<file path="src/rtl/axi_read_arbiter_pkg.sv">
// Shared constants for the cache read-port arbiter: FSM encoding, AXI burst type, pointer helper.
package axi_read_arbiter_pkg;

    localparam logic [1:0] ST_IDLE    = 2'd0;
    localparam logic [1:0] ST_ADDR    = 2'd1;
    localparam logic [1:0] ST_DATA    = 2'd2;

    localparam logic [1:0] BURST_INCR = 2'b01;

    // Next round-robin position after idx, wrapping at n.
    function automatic int unsigned wrap_inc(input int unsigned idx, input int unsigned n);
        return (idx + 1 >= n) ? 0 : idx + 1;
    endfunction

endpackage

</file>
<file path="src/rtl/axi_read_arbiter_rr_pick.sv">
// Combinational round-robin pick: first asserted request at or after ptr, wrapping modulo N.
module rr_pick #(
    parameter int unsigned N = 2,
    parameter int unsigned W = 1
) (
    input  logic [N-1:0] req,
    input  logic [W-1:0] ptr,
    output logic [W-1:0] idx,
    output logic         any_req
);

    int unsigned cand;
    logic        found;

    always_comb begin
        idx     = '0;
        any_req = |req;
        cand    = 0;
        found   = 1'b0;
        for (int unsigned k = 0; k < N; k++) begin
            cand = 32'(ptr) + k;
            if (cand >= N) begin
                cand = cand - N;
            end
            if (!found && req[W'(cand)]) begin
                idx   = W'(cand);
                found = 1'b1;
            end
        end
    end

endmodule

</file>
<file path="src/rtl/axi_read_arbiter.sv">
// Shares one AXI read port among NUM_REQ cache requesters, one outstanding burst at a time,
// granted round-robin and held for the whole burst.
module axi_read_arbiter
    import axi_read_arbiter_pkg::*;
#(
    parameter int unsigned NUM_REQ = 2,
    parameter int unsigned ADDR_W  = 32,
    parameter int unsigned DATA_W  = 32,
    parameter int unsigned LEN_W   = 8,
    parameter int unsigned ID_W    = 1
) (
    input  logic                          ap_clk,
    input  logic                          reset,

    input  logic [NUM_REQ-1:0]            s_arvalid,
    output logic [NUM_REQ-1:0]            s_arready,
    input  logic [NUM_REQ*ADDR_W-1:0]     s_araddr,
    input  logic [NUM_REQ*LEN_W-1:0]      s_arlen,
    input  logic [NUM_REQ*3-1:0]          s_arsize,
    input  logic [NUM_REQ*2-1:0]          s_arburst,
    output logic [NUM_REQ-1:0]            s_rvalid,
    input  logic [NUM_REQ-1:0]            s_rready,
    output logic [DATA_W-1:0]             s_rdata,
    output logic [1:0]                    s_rresp,
    output logic                          s_rlast,

    output logic                          m_axi_arvalid,
    input  logic                          m_axi_arready,
    output logic [ADDR_W-1:0]             m_axi_araddr,
    output logic [LEN_W-1:0]              m_axi_arlen,
    output logic [2:0]                    m_axi_arsize,
    output logic [1:0]                    m_axi_arburst,
    output logic [ID_W-1:0]               m_axi_arid,
    input  logic                          m_axi_rvalid,
    output logic                          m_axi_rready,
    input  logic [DATA_W-1:0]             m_axi_rdata,
    input  logic [1:0]                    m_axi_rresp,
    input  logic                          m_axi_rlast,

    output logic [$clog2(NUM_REQ)-1:0]    grant_id,
    output logic                          busy
);

    localparam int unsigned IDX_W = $clog2(NUM_REQ);

    logic [1:0]       state_q,  state_d;
    logic [IDX_W-1:0] grant_q,  grant_d;
    logic [IDX_W-1:0] rr_ptr_q, rr_ptr_d;
    logic             busy_q,   busy_d;
    logic [IDX_W-1:0] pick_idx;
    logic             pick_any;
    logic             gnt_arvalid;
    logic             gnt_rready;

    rr_pick #(
        .N (NUM_REQ),
        .W (IDX_W)
    ) u_rr_pick (
        .req     (s_arvalid),
        .ptr     (rr_ptr_q),
        .idx     (pick_idx),
        .any_req (pick_any)
    );

    assign gnt_arvalid = s_arvalid[grant_q];
    assign gnt_rready  = s_rready[grant_q];

    // Address fields always follow the granted slice; only arvalid qualifies them.
    assign m_axi_araddr  = s_araddr[32'(grant_q) * ADDR_W +: ADDR_W];
    assign m_axi_arlen   = s_arlen[32'(grant_q) * LEN_W +: LEN_W];
    assign m_axi_arsize  = s_arsize[32'(grant_q) * 3 +: 3];
    assign m_axi_arburst = s_arburst[32'(grant_q) * 2 +: 2];
    assign m_axi_arid    = ID_W'(grant_q);

    assign s_rdata = m_axi_rdata;
    assign s_rresp = m_axi_rresp;
    assign s_rlast = m_axi_rlast;

    assign grant_id = grant_q;
    assign busy     = busy_q;

    always_comb begin
        state_d       = state_q;
        grant_d       = grant_q;
        rr_ptr_d      = rr_ptr_q;
        m_axi_arvalid = 1'b0;
        m_axi_rready  = 1'b0;
        s_arready     = '0;
        s_rvalid      = '0;

        case (state_q)
            ST_IDLE: begin
                if (pick_any) begin
                    grant_d = pick_idx;
                    state_d = ST_ADDR;
                end
            end
            ST_ADDR: begin
                m_axi_arvalid      = gnt_arvalid;
                s_arready[grant_q] = m_axi_arready;
                // A withdrawn request abandons the grant without moving the pointer.
                if (!gnt_arvalid) begin
                    state_d = ST_IDLE;
                end else if (m_axi_arready) begin
                    state_d = ST_DATA;
                end
            end
            ST_DATA: begin
                m_axi_rready      = gnt_rready;
                s_rvalid[grant_q] = m_axi_rvalid;
                if (m_axi_rvalid && gnt_rready && m_axi_rlast) begin
                    state_d  = ST_IDLE;
                    rr_ptr_d = IDX_W'(wrap_inc(32'(grant_q), NUM_REQ));
                end
            end
            default: state_d = ST_IDLE;
        endcase

        busy_d = (state_d != ST_IDLE);
    end

    always_ff @(posedge ap_clk or posedge reset) begin
        if (reset) begin
            state_q  <= ST_IDLE;
            grant_q  <= '0;
            rr_ptr_q <= '0;
            busy_q   <= 1'b0;
        end else begin
            state_q  <= state_d;
            grant_q  <= grant_d;
            rr_ptr_q <= rr_ptr_d;
            busy_q   <= busy_d;
        end
    end

endmodule

</file>
<file path="config.mk">
export PLATFORM = ihp-sg13g2
export DESIGN_NAME = axi_read_arbiter
export DESIGN_NICKNAME = d
export VERILOG_FILES = /design/src/rtl/axi_read_arbiter_pkg.sv /design/src/rtl/axi_read_arbiter_rr_pick.sv /design/src/rtl/axi_read_arbiter.sv
export SDC_FILE = /design/constraint.sdc
export NUM_CORES = 1
export LEC_CHECK = 0
export ABC_AREA = 1
export BUFFER_PORTS_ARGS = -buffer_cell sg13g2_buf_2
export CAP_MARGIN = 10
export CORE_UTILIZATION = 27
export DETAILED_ROUTE_END_ITERATION = 8
export HOLD_SLACK_MARGIN = 0.06
export PLACE_DENSITY_LB_ADDON = 0.08
export RECOVER_POWER = 25
export SLEW_MARGIN = 20
export SYNTH_ARGS = -nofsm -noshare
export SYNTH_HDL_FRONTEND = slang
export SYNTH_HIERARCHICAL = 1
export SYNTH_SLANG_ARGS = --single-unit
</file>
<file path="constraint.sdc">
create_clock -name ap_clk -period 0.8 [get_ports ap_clk]
set_input_delay 0.04 -clock ap_clk [delete_from_list [all_inputs] [get_ports ap_clk]]
set_output_delay 0.04 -clock ap_clk [all_outputs]
set_load 0.03 [all_outputs]
</file>
# After elaboration in Yosys (flattened, before gate mapping)
# Cells that the tools add are included.
[op_classes]
n_addsub = 4
mul = 1
magnitude_cmp = 7
n_eq_ne = 2
shift = 4
n_mux = 25
n_bitwise = 2
reduce_logical = 10
[ops]
columns = ["cell", "n"]
rows = [
  ["indexed part select 64 x 7 -> 32 bit", 1],
  ["2-to-1 mux 1 bit", 17],
  ["indexed part select 16 x 5 -> 8 bit", 1],
  ["2-to-1 mux 2 bit", 6],
  ["less-than comparator 1 x 2 -> 1 bit (second input constant)", 3],
  ["one-hot mux 2 bit (3 select lines)", 1],
  ["indexed part select 6 x 4 -> 3 bit", 1],
  ["adder 1 x 1 -> 2 bit (second input constant)", 2],
  ["bitwise AND 2 bit", 2],
  ["greater-or-equal comparator 2 bit (second input constant)", 2],
  ["logical AND 1 bit", 4],
  ["AND reduction 2 bit", 2],
  ["indexed part select 4 x 3 -> 2 bit", 1],
  ["multiplier 1 x 2 -> 3 bit (second input constant)", 1],
  ["equality test 2 x 1 -> 1 bit (second input constant)", 1],
  ["equality test 2 bit (second input constant)", 1],
  ["greater-or-equal comparator 1 x 2 -> 1 bit (second input constant)", 1],
  ["zero test 2 bit", 1],
  ["nonzero test 2 bit", 1],
  ["OR reduction 2 bit", 1],
  ["subtractor 1 bit (second input constant)", 2],
  ["demux 1 bit (select 1 bit)", 1],
  ["greater-or-equal comparator 1 bit (second input constant)", 1],
  ["zero test 1 bit", 1],
]
[totals]
ff_bits = 5
input_bits = 133
out_inout_bits = 89
wordCells = 59

# Logic depth before layout (Yosys ltp)
# Gate-level depths: netlist (run 1).
[logic_depth]
ltp_word = 8
mapped_depth = 7
ltp_nobuf = 7

# Hierarchy
# The synthesis (run 1) kept the hierarchy.
[modules_own_cells]
columns = ["mod", "instances", "cells_per_inst", "area_each_um2", "seq_area_each_um2"]
rows = [
  ["axi_read_arbiter", 1, 128, 1888.8, 244.9],
  ["rr_pick", 1, 4, 41.7, 0.0],
]

# Least setup slack after synthesis (run 1)
# No wires, ideal clock.
[synth_timing]
path_type = "reg2out"
startpoint = "register grant_q (netlist: grant_id)"
endpoint = "output port s_arready[1]"
arrival_time_ns = 0.943
required_ns = 0.760
setup_slack_ns = -0.183
path_stages_with_launch = 3
n_path_buf = 0
cell_sequence = "dfrbpq_1 > inv_8 > nor4_1"
[synth_via]
elab_chain_len = 6
elab_cells_between_ends = 7
classes_between = "order compare (2); mux (3); bitwise (1); reduce/logical (1)"
[synth_rtl]
columns = ["element", "line_no", "text"]
rows = [
  ["from (decl)", "axi_read_arbiter.sv:47", "logic [IDX_W-1:0] grant_q, grant_d;"],
  ["from (signal assigned)", "axi_read_arbiter.sv:130", "grant_q <= grant_d;"],
  ["less-than comparator 1 x 2 -> 1 bit (implied by the code) or greater-or-equal comparator 1 bit (tied branches)", "axi_read_arbiter.sv:100", "s_arready[grant_q] = m_axi_arready;"],
  ["logical AND 1 bit (implied by the code)", "axi_read_arbiter.sv:100", ""],
  ["2-to-1 mux 1 bit (implied by the code)", "axi_read_arbiter.sv:100", ""],
  ["demux 1 bit (select 1 bit) (*)", "axi_read_arbiter.sv:100", ""],
  ["bitwise AND 2 bit (no source line) (*)", "n/a", ""],
  ["2-to-1 mux 2 bit (*)", "axi_read_arbiter.sv:91", "case (state_q)"],
  ["to (decl)", "axi_read_arbiter.sv:16", "output logic [NUM_REQ-1:0] s_arready,"],
]
# Mark *: on every way between the ends. The rest lies on a longest branch, timed or not.

# Final worst setup path (run 1)
# Ends and elaborated chain as after synthesis.

==> results of run 1 <==
-- worst paths after layout --
kind / slack [ns] / start / end / cells after the start
worst max-delay path: -0.08 / grant_id$_DFFE_PP0P_ / s_arready[1] / 5
worst min-delay path: 0.08 / m_axi_rdata[25] / s_rdata[25] / 0
worst max register to register: 0.01 / grant_id$_DFFE_PP0P_ / busy$_DFF_PP0_ / 9
worst min register to register: 0.31 / rr_ptr_q$_DFFE_PP0P_ / rr_ptr_q$_DFFE_PP0P_ / 2
max in group asynchronous: 0.57 / reset / state_q[0]$_DFF_PP0_ / 2
min in group asynchronous: 0.20 / reset / grant_id$_DFFE_PP0P_ / 2
-- layer usage --
layer   part of all wire, %  global-route usage, %  vias to the layer above
Metal1                    -                      -                      690
Metal3                   52                   13.0                       14
Metal4                 0.75                  0.201                        0
Metal5                    0                      0                        -
Metal2                   47                   14.2                      568
-- logic make-up (layout without fill, tap and decap cells) --
logic type | after synthesis | after routing | share of synthesized area (%)
multiplexers | 45 | 45 | 42.3
AO/OA/AOI/OAI | 4 | 4 | 2.44
flip-flops | 5 | 5 | 12.7
AND/OR/NAND/NOR | 26 | 26 | 14.0
buffers and inverters | 52 | 192 | 28.6
-- cell usage in the layout, fill, tap and decap left out --
master,count
buf_8,18
nor2b_2,2
dfrbpq_2,1
nand2b_1,1
dfrbpq_1,4
buf_4,47
inv_8,1
nor3_2,2
inv_1,7
nand2_1,4
mux2_1,45
buf_2,109
nor2_2,2
buf_1,6
nand3b_1,1
a21oi_1,2
nand2_2,9
inv_2,2
nor4_2,2
a21oi_2,2
nor2_1,2
nand3_1,1
inv_4,2
-- what timing repair did --
action | CTS | global route
endpoints found under the setup margin | 49 | 55
setup buffers | 6 | 1
pin swaps | 4 | 3
hold buffers | 0 | 0
resized for setup | 71 | 10
-- synthesized netlist by cell type --
cell type | instances | area share, %
buf_16 | 4 | 9.4
nand2b_1 | 1 | 0.47
nor3_1 | 2 | 0.94
mux2_1 | 45 | 42
nor2_2 | 2 | 1.1
buf_8 | 1 | 1.2
a21oi_2 | 2 | 1.5
inv_2 | 1 | 0.38
nor2_1 | 2 | 0.75
inv_8 | 1 | 0.94
buf_1 | 36 | 14
inv_1 | 7 | 2.0
nand3_1 | 1 | 0.47
nand3b_1 | 1 | 0.66
nand2_2 | 9 | 5.1
nor4_1 | 1 | 0.56
nor2b_2 | 2 | 1.3
a21oi_1 | 2 | 0.94
dfrbpq_1 | 5 | 13
inv_4 | 2 | 1.1
nor4_2 | 1 | 1.1
nand2_1 | 4 | 1.5
-- power groups by stage --
stage	combinational, W	clock, W	sequential (W)
after global routing	0.00442	0.000228	0.000595
after CTS	0.00409	0.000215	0.000585
after floorplan	0.00257	0	0.000664
after detailed placement	0.00330	0	0.000577
after global placement	0.00332	0	0.000572
final	0.00420	0.000209	0.000582
-- critical path: cells and delay by family (launching register included) --
family	cells	cell delay [ns]
AND/OR/NAND/NOR	1	0.11
buffers and inverters	4	0.35
flip-flops	1	0.22
-- per-stage QoR --
stage / setup slack, ns / area (µm²) / total power [W] / setup TNS, ns
2_1_floorplan: -0.0234 / 1950 / 0.00324 / -0.0234
3_3_place_gp: 0.0151 / 3050 / 0.00389 / 0
3_5_place_dp: 0.0100 / 3050 / 0.00388 / 0
4_1_cts: -0.0939 / 3570 / 0.00489 / -3.13
5_1_grt: -0.129 / 3640 / 0.00524 / -4.93
6_report: -0.0765 / 3640 / 0.00500 / -2.55
-- flip-flops by register name (all words and copies together), names as in the netlist --
signal and flops:
grant_id 1, busy 1, rr_ptr_q 1, state_q 2
-- layout make-up --
cell class | count | area [µm²] | share of cell area [%]
Clock inverter | 1 | 5.44 | 0.150
Inverter | 11 | 87.1 | 2.39
Clock buffer | 3 | 43.5 | 1.20
Timing Repair Buffer | 177 | 2100 | 57.6
Multi-Input combinational cell | 75 | 1160 | 31.9
Sequential cell | 5 | 247 | 6.78
==> metrics.cfg, run 1 <==
[worst_setup_path]
crit_path_end_kind = output port
arrival_ns = 0.84
worstPathMaxFanout = 7
cp_cell_sequence = buf_8, inv_8, buf_2, nor4_2, buf_2
critPathLaunchType = flop
crit_type = reg2out
crit_slowest_cell = dfrbpq_2
slowest_delay_ns = 0.22
crit_required_ns = 0.76
cp_common_cell = buf_2

[synth]
ys_warn_count = 4
ys_types = 22
yosysSeqAreaShare_pct = 12.7
synthCells = 132
syn_area_um2 = 1930
synth_nets = 265
avgSynthCellArea_um2 = 14.6
synth_seq_cells = 5

[timing]
rsz0062_at_grt = yes
finalHoldViolations = 0
fin_skew_ns = 0.00397
fin_ws_ns = -0.0765
relSlewSlack_pct = 93.8
drv_fanout = 0
slew_viol_final = 0
finalCriticalPeriod_ns = 0.877
finalCritPeriodShare_pct = 110
setup_viol_count_final = 50
worst_slew_pin_slew_ns = 0.156
fmaxAchievable_ghz = 1.14
hold_slack_ns = 0.0800

[grt]
grtUsageTotal_pct = 6.83
antenna_found_initial = 0
grt_pass1_vias = 1401
grt_max_degree = 8
grt_pass1_wl_um = 10500
grt.overflow.total = 0

[routing]
wl_metal4_um = 58
drtIter0Drc = 29
metal3_length_um = 4030
ant_nets = 0
wl_um = 7690
drc = 0
drt-metal2-wl_um = 3600
first_pass_iters = 4
routed-via-count = 1272
viasPerCell = 4.68
wire_per_inst_um = 28.3

[layout]
num-fill-cells = 401
syn_to_final_growth_pct = 88.4
drive_gt1_share_pct = 73.2
utilization_pct = 52.1
instances_no_fill = 272
fin_nets = 406
antennaDiodeCount = 0

[pwr]
intPower_w = 0.00302
combPwrFrac_pct = 84.2
switching_share_pct = 39.5
pwr-share-clk_pct = 4.2
power_density_nw_per_um2 = 1370
p_leak_nw = 251
vdd_drop_max_uv = 9840
p_sw_w = 0.00197
pwr-share-seq_pct = 11.6

[run_status]
status = finished, violations left
violations = setup timing

[floorplan]
chipWidth_um = 120
start_util_pct = 27.6
core_area_um2 = 6990
num_rows = 22
dieArea_um2 = 14300
pin_count = 222
tapCellCount = 0
die_y_um = 120

[placement]
dp_hpwl_um = 6820
gp_congestion = 0.633
io_buffer_count = 153
dp_cells = 261

[clocking]
numCtsBuffers = 3
cts_buffer_depth = 2
clk_latency_ns = 0.16
clock-sinks = 5
root_buffer = buf_4
cts_tree = done
htree_levels = 1
clk_pin_slew_ns = 0.03

[job]
maxCapViolations = 0

[min_path]
holdCritPathClass = in2out

No activity file was read; power rests on OpenSTA's default activity.
==> run 2: changes to the inputs <==
--- a/config.mk
+++ b/config.mk
@@ -6,10 +6,11 @@
 export NUM_CORES = 1
 export LEC_CHECK = 0
 export ABC_AREA = 1
-export BUFFER_PORTS_ARGS = -buffer_cell sg13g2_buf_2
 export CAP_MARGIN = 10
-export CORE_UTILIZATION = 27
+export CORE_AREA = 18 18 81 84
 export DETAILED_ROUTE_END_ITERATION = 8
+export DIE_AREA = 0 0 99 102
+export DONT_BUFFER_PORTS = 1
 export HOLD_SLACK_MARGIN = 0.06
 export PLACE_DENSITY_LB_ADDON = 0.08
 export RECOVER_POWER = 25
==> metrics.cfg, run 2 (synthesis results as in run 1) <==
[clocking]
root_buffer = buf_2  ; was buf_4
clk_latency_ns = 0.14  ; was 0.16 ns
clock-sinks = 5  ; unchanged
cts_tree = done  ; unchanged
numCtsBuffers = 3  ; unchanged
clk_pin_slew_ns = 0.03  ; about the same
htree_levels = 1  ; unchanged
cts_buffer_depth = 2  ; unchanged

[placement]
dp_hpwl_um = 5480  ; was 6820 µm
gp_congestion = 0.651  ; was 0.633
place_area_um2 = 1840  ; was 3050 µm²
io_buffer_count = 0  ; was 153

[routing]
viasPerCell = 6.69  ; was 4.68
wl_um = 5990  ; was 7690 µm
wire_per_inst_um = 51.2  ; was 28.3 µm
first_pass_iters = 2  ; was 4
drtIter0Drc = 25  ; was 29
drc = 0  ; unchanged
ant_nets = 0  ; unchanged
routed-via-count = 783  ; was 1272

[floorplan]
dieArea_um2 = 10100  ; was 14300 µm²
num_rows = 17  ; was 22
start_util_pct = 48.1  ; was 27.6%
tapCellCount = 0  ; unchanged
core_area_um2 = 4010  ; was 6990 µm²
chipWidth_um = 99  ; was 120 µm
die_y_um = 102  ; was 120 µm
pin_count = 222  ; unchanged

[worst_setup_path]
worstPathMaxFanout = 7  ; unchanged
arrival_ns = 0.84  ; about the same
crit_slowest_cell = mux2_2  ; was dfrbpq_2
crit_required_ns = 0.76  ; about the same
cp_common_cell = buf_16  ; was buf_2
ff2ff_setup_slack_ns = -0.03  ; was 0.01 ns
slowest_delay_ns = 0.22  ; about the same
crit_type = reg2out  ; unchanged
crit_path_end_kind = output port  ; unchanged
critPathLaunchType = flop  ; unchanged
reg2reg_depth = 7  ; was 9
cp_cell_sequence = buf_8, buf_16, buf_16, buf_16, mux2_2  ; was buf_8, inv_8, buf_2, nor4_2, buf_2

[timing]
drv_fanout = 0  ; unchanged
relSlewSlack_pct = 94.2  ; was 93.8%
tns_ns = -1.99  ; was -2.55 ns
fin_ws_ns = -0.0774  ; was -0.0765 ns
rsz0062_at_grt = yes  ; unchanged
finalHoldViolations = 0  ; unchanged
finalCriticalPeriod_ns = 0.877  ; about the same
slew_viol_final = 0  ; unchanged
fin_skew_ns = 0.000761  ; was 0.00397 ns
worst_slew_pin_slew_ns = 0.146  ; was 0.156 ns
setup_viol_count_final = 46  ; was 50
finalCritPeriodShare_pct = 110  ; about the same
fmaxAchievable_ghz = 1.14  ; about the same

[pwr]
p_leak_nw = 137  ; was 251 nW
power_density_nw_per_um2 = 1950  ; was 1370 nW/µm²
vdd_drop_max_uv = 7150  ; was 9840 µV

[job]
maxCapViolations = 0  ; unchanged

[layout]
drive_gt1_share_pct = 78.6  ; was 73.2%
antennaDiodeCount = 0  ; unchanged
fin_nets = 251  ; was 406
final_common_cell = mux2_2  ; was buf_2
num-fill-cells = 226  ; was 401
largest_register = state_q  ; unchanged
fin_area_um2 = 2210  ; was 3640 µm²
final_cell_mix = mux2_2, buf_8, nand2_2  ; was buf_2, buf_4, mux2_1
largest_reg_flops = 2  ; unchanged
syn_to_final_growth_pct = 14.7  ; was 88.4%

[grt]
grtUsageTotal_pct = 7.72  ; was 6.83%
grt_pass1_wl_um = 8250  ; was 10500 µm
antenna_found_initial = 0  ; unchanged
grt.overflow.total = 0  ; unchanged
grt_max_degree = 9  ; was 8
grt_pass1_vias = 939  ; was 1401

[min_path]
holdCritPathClass = in2reg  ; was in2out
worstHoldPathCells = 3  ; was 0

[run_status]
violations = setup timing  ; unchanged
status = finished, violations left  ; unchanged

## run 2: area by class of cell
cell class	instances	area, µm²	share of cell area [%]
Multi-Input combinational cell	75	1230	55.7
Timing Repair Buffer	22	610	27.5
Sequential cell	5	247	11.1
Inverter	11	90.7	4.10
Clock buffer	3	27.2	1.23
Clock inverter	1	5.44	0.246
## run 2: routing by layer
layer   global-route usage (%)  wire [µm]
Metal5                       0          0
Metal4                   0.799         98
Metal3                    12.2       2650
Metal2                    18.6       3240
## run 2: worst paths after layout
check                                      from                   end
max                        grant_id$_DFFE_PP0P_        m_axi_arlen[7]
min                                s_arvalid[0]  grant_id$_DFFE_PP0P_
max reg2reg                grant_id$_DFFE_PP0P_  rr_ptr_q$_DFFE_PP0P_
min reg2reg                rr_ptr_q$_DFFE_PP0P_  rr_ptr_q$_DFFE_PP0P_
max in group asynchronous                 reset  rr_ptr_q$_DFFE_PP0P_
min in group asynchronous                 reset  state_q[1]$_DFF_PP0_
## run 2: per-stage QoR
stage               setup WS, ns  hold slack (ns)  cells  util, %  power [W]
floorplan                -0.0234            0.172    132        -    0.00324
global placement         -0.0154           0.0801    107     45.9    0.00353
detailed placement       -0.0435           0.0801    107     45.9    0.00354
CTS                      -0.0740           0.0743    116     51.9    0.00404
global route              -0.118           0.0742    117     55.2    0.00452
finish                   -0.0774           0.0729    117     55.2    0.00433
## run 2: repair_timing
item | 4_1_cts | 5_1_grt
hold endpoints to repair | 1 | 0
hold buffers | 1 | 0
setup buffers | 4 | 1
resized for setup | 57 | 11
pin swaps | 3 | 2
endpoints found under the setup margin | 40 | 55
## run 2: power breakdown
part	switching, W	total (W)	internal (W)
registers	0.0000854	0.000599	0.000514
logic	0.00163	0.00359	0.00196
clock network	0.0000569	0.000134	0.0000771
total	0.00177	0.00433	0.00255
## run 2: critical path, delay by kind of cell (launching register included)
family | cells | cell delay (ns)
flip-flops | 1 | 0.20
multiplexers | 1 | 0.22
buffers and inverters | 4 | 0.29
==> run 3: changes to the inputs <==
--- a/config.mk
+++ b/config.mk
@@ -14,6 +14,7 @@
 export HOLD_SLACK_MARGIN = 0.06
 export PLACE_DENSITY_LB_ADDON = 0.08
 export RECOVER_POWER = 25
+export SETUP_SLACK_MARGIN = 0.1
 export SLEW_MARGIN = 20
 export SYNTH_ARGS = -nofsm -noshare
 export SYNTH_HDL_FRONTEND = slang
==> metrics.cfg, run 3 (synthesis results as in run 1) <==
[clocking]
htree_levels = 1  ; unchanged
clk_latency_ns = 0.15  ; was 0.14 ns
root_buffer = buf_2  ; unchanged
cts_buffer_depth = 2  ; unchanged
cts_tree = done  ; unchanged
numCtsBuffers = 3  ; unchanged
clk_pin_slew_ns = 0.03  ; about the same
clock-sinks = 5  ; unchanged

[pwr]
vdd_drop_max_uv = 7220  ; was 7150 µV
power_density_nw_per_um2 = 1940  ; was 1950 nW/µm²
p_leak_nw = 135  ; was 137 nW

[placement]
io_buffer_count = 0  ; unchanged
dp_hpwl_um = 5970  ; was 5480 µm
gp_congestion = 0.671  ; was 0.651
dp_cells = 106  ; was 107

[floorplan]
core_area_um2 = 4010  ; unchanged
chipWidth_um = 99  ; unchanged
tapCellCount = 0  ; unchanged
die_y_um = 102  ; unchanged
start_util_pct = 48.1  ; unchanged
num_rows = 17  ; unchanged
pin_count = 222  ; unchanged
dieArea_um2 = 10100  ; unchanged

[layout]
regArea_um2 = 250  ; was 247 µm²
drive_gt1_share_pct = 79.2  ; was 78.6%
antennaDiodeCount = 0  ; unchanged
num-fill-cells = 222  ; was 226
largest_reg_flops = 2  ; unchanged
final_cell_mix = mux2_2, buf_8, nand2_2  ; unchanged
syn_to_final_growth_pct = 16.1  ; was 14.7%
fin_nets = 254  ; was 251
instances_no_fill = 120  ; was 117
utilization_pct = 55.9  ; was 55.2%
multi_input_area_um2 = 1240  ; was 1230 µm²
final_common_cell = mux2_2  ; unchanged
largest_register = state_q  ; unchanged

[grt]
grt_pass1_wl_um = 8860  ; was 8250 µm
antenna_found_initial = 0  ; unchanged
grt_pass1_vias = 900  ; was 939
grt_max_degree = 9  ; unchanged
grtUsageTotal_pct = 8.46  ; was 7.72%
grt.overflow.total = 0  ; unchanged

[worst_setup_path]
critPathLaunchType = flop  ; unchanged
crit_path_end_kind = output port  ; unchanged
arrival_ns = 0.83  ; was 0.84 ns
crit_required_ns = 0.76  ; about the same
worstPathMaxFanout = 7  ; unchanged
crit_type = reg2out  ; unchanged

[timing]
finalCritPeriodShare_pct = 109  ; was 110%
finalHoldViolations = 0  ; unchanged
tns_ns = -1.66  ; was -1.99 ns
drv_fanout = 0  ; unchanged
fin_skew_ns = 0.000664  ; was 0.000761 ns
slew_viol_final = 0  ; unchanged
finalCriticalPeriod_ns = 0.870  ; was 0.877 ns
worst_slew_pin_slew_ns = 0.146  ; about the same
fin_ws_ns = -0.0698  ; was -0.0774 ns
rsz0062_at_grt = yes  ; unchanged
fmaxAchievable_ghz = 1.15  ; was 1.14 GHz
relSlewSlack_pct = 94.2  ; about the same
setup_viol_count_final = 33  ; was 46
hold_slack_ns = 0.0621  ; was 0.0729 ns

[routing]
wl_um = 6570  ; was 5990 µm
drtIter0Drc = 40  ; was 25
first_pass_iters = 4  ; was 2
viasPerCell = 6.68  ; was 6.69
wire_per_inst_um = 54.7  ; was 51.2 µm
drc = 0  ; unchanged
routed-via-count = 801  ; was 783
ant_nets = 0  ; unchanged

[run_status]
violations = setup timing  ; unchanged
status = finished, violations left  ; unchanged

[job]
maxCapViolations = 0  ; unchanged

[min_path]
holdCritPathClass = in2reg  ; unchanged

## run 3: timing repair
item / 4_1_cts / 5_1_grt
setup buffers: 4 / 5
endpoints found under the setup margin: 54 / 55
gates resized for setup: 21 / 8
hold endpoints to repair: 2 / 0
hold buffers: 1 / 0
pin swaps: 7 / 3
## run 3: critical path, stage by stage, from the launching register on
cell	delay (ns)
dfrbpq_2	0.21
buf_8	0.10
buf_2	0.08
buf_8	0.07
mux2_2	0.22
## run 3: final timing paths
check	from	endpoint	slack (ns)	cells past startpoint
hold / removal	s_arvalid[0]	grant_id$_DFFE_PP0P_	0.06	3
max in group asynchronous	reset	rr_ptr_q$_DFFE_PP0P_	0.64	1
min in group asynchronous	reset	state_q[0]$_DFF_PP0_	0.14	1
setup / recovery	grant_id$_DFFE_PP0P_	m_axi_araddr[30]	-0.07	4
hold reg to reg	rr_ptr_q$_DFFE_PP0P_	rr_ptr_q$_DFFE_PP0P_	0.31	2
setup reg to reg	grant_id$_DFFE_PP0P_	busy$_DFF_PP0_	-0.03	9
## run 3: cell type report
class	count	area share (%)
clock inverter	1	0.243
multi-input combinational	75	55.4
clock buffer	3	1.21
sequential	5	11.2
timing repair buffer	25	27.9
inverter	11	4.05
## run 3: power by group
group	total, W	switching, W	internal, W
logic	0.00359	0.00165	0.00194
clock network	0.000141	0.0000633	0.0000772
registers	0.000615	0.0000928	0.000522
## run 3: per-layer routing
layer | share of wire (%) | up-vias | routed length, µm | track usage [%]
Metal5 | 0 | - | 0 | 0
Metal3 | 43 | 4 | 2820 | 13.2
Metal1 | - | 384 | - | -
Metal2 | 57 | 413 | 3710 | 21.5
Metal4 | 0.49 | 0 | 32 | 0
## run 3: metrics by stage
stage	setup slack (ns)	power, W	area (µm²)
floorplan	-0.0234	0.00336	2030
global placement	0.0531	0.00343	1830
detailed placement	0.0473	0.00344	1830
CTS	-0.0771	0.00408	2110
global route	-0.124	0.00454	2240
finish	-0.0698	0.00435	2240
